[src/rtl/regfile.sv]
// 32 x 64-bit LEGv8 register file, XZR hardwired, write-first bypass,
// plus a load scoreboard for read-after-write stall detection.
//
// Ports:
//   clk, rst_n         rising-edge clock, async active-low reset
//   rreg1/rdata1/busy1 read port 1 (prior value for MOVK), combinational
//   rreg2/rdata2/busy2 read port 2 (second ALU operand), combinational
//   wen/wreg/wdata     single writeback port
//   issue/issuereg     load entering the pipe marks its destination pending
//   flush              squash: clears every pending bit
//   pending            scoreboard vector, top bit (XZR) always 0
module regfile #(
    parameter int WORDSIZE = 64,
    parameter int REGSIZE  = 5
) (
    input  logic                    clk,
    input  logic                    rst_n,
    input  logic [REGSIZE-1:0]      rreg1,
    input  logic [REGSIZE-1:0]      rreg2,
    output logic [WORDSIZE-1:0]     rdata1,
    output logic [WORDSIZE-1:0]     rdata2,
    output logic                    busy1,
    output logic                    busy2,
    input  logic                    wen,
    input  logic [REGSIZE-1:0]      wreg,
    input  logic [WORDSIZE-1:0]     wdata,
    input  logic                    issue,
    input  logic [REGSIZE-1:0]      issuereg,
    input  logic                    flush,
    output logic [2**REGSIZE-1:0]   pending
);

    localparam int NREG = 2**REGSIZE;
    localparam logic [REGSIZE-1:0] XZR = REGSIZE'(NREG - 1);

    // Only X0..X30 have storage; XZR reads are forced to zero below.
    logic [WORDSIZE-1:0] regs [NREG-1];
    logic [NREG-1:0]     pending_nxt;

    logic hit1;
    logic hit2;

    assign hit1 = wen && (wreg == rreg1);
    assign hit2 = wen && (wreg == rreg2);

    always_ff @(posedge clk or negedge rst_n) begin
        if (!rst_n) begin
            for (int i = 0; i < NREG - 1; i++) begin
                regs[i] <= '0;
            end
        end else if (wen && (wreg != XZR)) begin
            regs[wreg] <= wdata;
        end
    end

    // Priority: flush > new issue > writeback clear > hold.
    // A same-cycle issue wins over the write so a fresh producer is tracked.
    always_comb begin
        pending_nxt = pending;
        for (int i = 0; i < NREG - 1; i++) begin
            if (flush) begin
                pending_nxt[i] = 1'b0;
            end else if (issue && (issuereg == REGSIZE'(i))) begin
                pending_nxt[i] = 1'b1;
            end else if (wen && (wreg == REGSIZE'(i))) begin
                pending_nxt[i] = 1'b0;
            end
        end
        pending_nxt[NREG-1] = 1'b0;
    end

    always_ff @(posedge clk or negedge rst_n) begin
        if (!rst_n) begin
            pending <= '0;
        end else begin
            pending <= pending_nxt;
        end
    end

    assign rdata1 = (rreg1 == XZR) ? '0 :
                    hit1           ? wdata :
                                     regs[rreg1];

    assign rdata2 = (rreg2 == XZR) ? '0 :
                    hit2           ? wdata :
                                     regs[rreg2];

    // A writeback landing this cycle resolves the hazard through the bypass.
    assign busy1 = (rreg1 != XZR) & pending[rreg1] & ~hit1;
    assign busy2 = (rreg2 != XZR) & pending[rreg2] & ~hit2;

endmodule

[config.mk]
export PLATFORM = asap7
export DESIGN_NAME = regfile
export DESIGN_NICKNAME = d
export VERILOG_FILES = /design/src/rtl/regfile.sv
export SDC_FILE = /design/constraint.sdc
export NUM_CORES = 2
export LEC_CHECK = 0
export BUFFER_PORTS_ARGS = -buffer_cell BUFx2_ASAP7_75t_R
export CORE_ASPECT_RATIO = 0.5
export CORE_UTILIZATION = 35
export CORNER = BC
export DETAILED_ROUTE_END_ITERATION = 8
export HOLD_SLACK_MARGIN = 15.0
export SYNTH_ARGS = -nofsm -noshare
export SYNTH_HDL_FRONTEND = slang
export SYNTH_SLANG_ARGS = --single-unit
[constraint.sdc]
# times in ps, capacitances in fF
create_clock -name clk -period 657 [get_ports clk]
set_input_delay 131.4 -clock clk [delete_from_list [all_inputs] [get_ports clk]]
set_output_delay 131.4 -clock clk [all_outputs]
set_load 5 [all_outputs]
==> metrics.md <==
| Metric | Value |
|---|---|
| Max_cap viols | 0 |
| Cell Pwr Density | between 8000 and 9000 mW/mm2 |
| Worst path max stage delay | just under 70 ps |
| Clk root buf | BUFx24 |
| Rel. slew slack | -3.915% |
| Most frequent cells in the layout | AO21x1, NOR2x1, DFFASRHQNx1, TIEHIx1, NAND2x1 |
| Top FF cell, synth | DFFASRHQNx1 |
| CTS Sinks | ~2,000 |
| Worst slew pin tran | 332.5 ps |
| Clock Latency Late Sink | around 98 ps |
| Layout cell share with drive strength beyond 1 | 21.71% |
| Clock skew | 0 ps |
| Worst setup margin | -2.052 ps |
| Pre-CTS setup slack | 37.32 ps |
| Post-route ant nets | 0 |
| Synthesis warning total | 1 |
| Post-synthesis sequential area ratio | about two fifths |
| Die Ht | between 50 and 60 um |
| Minimum hold slack | 44.10 ps |
| Hold WC Path Type | in -> async |
| Startpoint Class | input port |
| Fin crit share | 100.3% |
| CTS tree | built |
| Top cells by area, synth | DFFASRHQNx1, AO21x1, OA211x2 |
| Core Area | between 0.005 and 0.006 mm2 |
| DR WL M4 | 11.95 mm |
| Input/output buffers | 249 |
| Cell Rows | roughly 190 |
| RSZ-0062 raised after global routing | false |
| Vias per inst | ~9.3 |
| Post-synthesis async set-or-reset flop share | 100.0% |
| Leakage | between 1000 and 1500 nW |
| WL M2 | roughly 22 mm |
| M3 wire length | 31.38 mm |
| Failing checks | slew limit, setup timing |
| Detailed Routing Iterations Pass 1 | 8 |
| Setup-failing EPs final | 1 |
| Setup crit end kind | output port |
| Number of fill cells | 24,890 |
| CTS max path bufs | 3 |
| Synth area leader | DFFASRHQNx1 |
| Critical path class | in -> out |
| Cell Area, Synth | ~0.0018 mm2 |
| Placed cells | approximately 16,000 |
| Vias in the first global route | 123,200 |
| Die width | 104.6 um |
| DRT Wirelength | approximately 68 mm |
| Routability congestion estimate | ~0.6 |
| Cell Chain, Critical Path | BUFx8 -> INVx3 -> BUFx6f -> OA211x2 -> OA21x2 -> OR3x1 -> OA211x2 -> AO21x1 -> BUFx2 |
| Final hold violations | 0 |
| Vias | 153,300 |
| Sequential Area | roughly 760 um2 |
| GR Util All Layers | between 10 and 15% |
| CTS H-tree lvls | 3 |
| Flop and latch count out of synthesis | between 2,000 and 2,500 |
| Area of the multi-input gates | ~900 um2 |
| Die Area | between 0.005 and 0.006 mm2 |
| Tmin final | 659.1 ps |
| DRT iter0 DRCs | about 5,100 |
| Crit path DAT | about 530 ps |
| Fmax | 1517 MHz |
| Post-DP HPWL | approximately 43 mm |
| CP max FO | 48 |
| CP max-delay cell | OA211x2 |
| First-pass GRT wire length | 91.33 mm |
| Netlist cell types | 42 |
| Peak VDD IR | 0.004990 V |
| Remaining Overflow, GRT | 0 |
| Most Frequent Cell on Critical Path | OA211x2 |
| Total CTS buffers | between 100 and 150 |
| Worst path buffer plus inverter count | 4 |
| Final nets | roughly 16,000 |
| Initial Utilization | between 30% and 40% |
| Slew Limit Fails | 11 |
| Layout Cells excl Fill | about 16,000 |
| Post-synth top area share | 41.46% |
| Worst-path clk slew | between 15 and 20 ps |
| Delay-heaviest family, CP | compound AO/OA/AOI/OAI gates |
| Avg WL per Cell | around 4.1 um |
| Boundary Pins | around 250 |
| Syn-to-layout area delta | 7.395% |
| ANT cells | 0 |
| CP required | approximately 530 ps |
| Status | finished, violations left |
| DRC viols | 0 |
| Syn Inst Count | 14,170 |
| Syn Area/Cell | 0.1300 um2 |
| Largest net degree at the start of global routing | approximately 90 |
| Commonest non-fill, non-tap cell in the layout | AO21x1 |
## area by class of cell
cell class | count | area share (%)
Clock buffer | 152 | 2.740
Clock inverter | 43 | 0.2579
Inverter | 1124 | 2.499
Multi-Input combinational cell | 9594 | 46.54
Sequential cell | 2015 | 38.61
Tap cell | 760 | 1.120
Tie cell | 2016 | 4.457
Timing Repair Buffer | 772 | 3.779
## state kept, by name, indices dropped and copies added, names as in the netlist
register	count
regs	1984
pending	31
## synthesized netlist by cell type (all sizes together) (69+ instances only)
master     instances
AND2             284
BUF             1432
OA211           1684
AND3              88
AO32              81
AO21            2423
INV             1124
NOR2            2099
NAND2           1700
OR4              124
OR5               69
DFFASRHQN       2015
OA21             284
OR3              343
## final timing paths
check                      slack, ps  cells after the start              startpoint                     end
setup / recovery                  -2                      9                rreg2[1]              rdata2[40]
hold / removal                    44                      2                   rst_n  regs[1140]$_DFFE_PN0P_
setup reg to reg                 557                      2  pending[7]$_DFFE_PN0P_  pending[7]$_DFFE_PN0P_
hold reg to reg                   49                      2  pending[4]$_DFFE_PN0P_  pending[4]$_DFFE_PN0P_
max in group asynchronous        372                      3                   rst_n  regs[1421]$_DFFE_PN0P_
min in group clk                  49                      2  pending[4]$_DFFE_PN0P_  pending[4]$_DFFE_PN0P_
## cells by family (layout without fill, tap and decap cells)
family	count (synthesis)	after routing	synth area share (%)
compound gates	4768	4768	26.57
flops	2015	2015	41.46
buf+inv	2556	2091	8.735
simple gates	4818	4818	23.16
other cells	2	2016	0.004749
xor+xnor	8	8	0.06965
## worst register-to-register path: cells and delay by family, from the launching register on
kind	cells	stage delay, ps
flops	1	55
simple gates	1	8
compound gates	1	24
## power by group
part / internal, mW / total, mW / switching, mW
Clock: 2.53 / 4.33 / 1.80
Sequential: 5.73 / 6.97 / 1.24
Combinational: 2.64 / 4.98 / 2.35
## metrics by stage
stage | util (%) | TNS (ps) | power (mW) | cell area [um2]
floorplan | - | 0 | 11.10 | 1930
finish | 37.81 | -2.052 | 16.28 | 1978
detailed placement | 36.66 | 0 | 11.92 | 1918
global route | 37.81 | 0 | 16.63 | 1978
global placement | 36.66 | 0 | 11.88 | 1918
CTS | 37.79 | 0 | 16.18 | 1978
## routing by layer
metal | global-route usage (%) | share of wire, %
M5 | 2.887 | 3.5
M2 | 31.94 | 32
M3 | 27.25 | 46
M7 | 0.09478 | 0.090
M6 | 0.2103 | 0.23
M4 | 6.260 | 18
## what timing repair did
item	CTS	global route
setup buffers	0	0
resized for setup	0	2
hold endpoints to repair	8	0
hold buffers	2	0
endpoints found under the setup margin	0	10
Note: power is estimated with default switching activity, not from simulation.
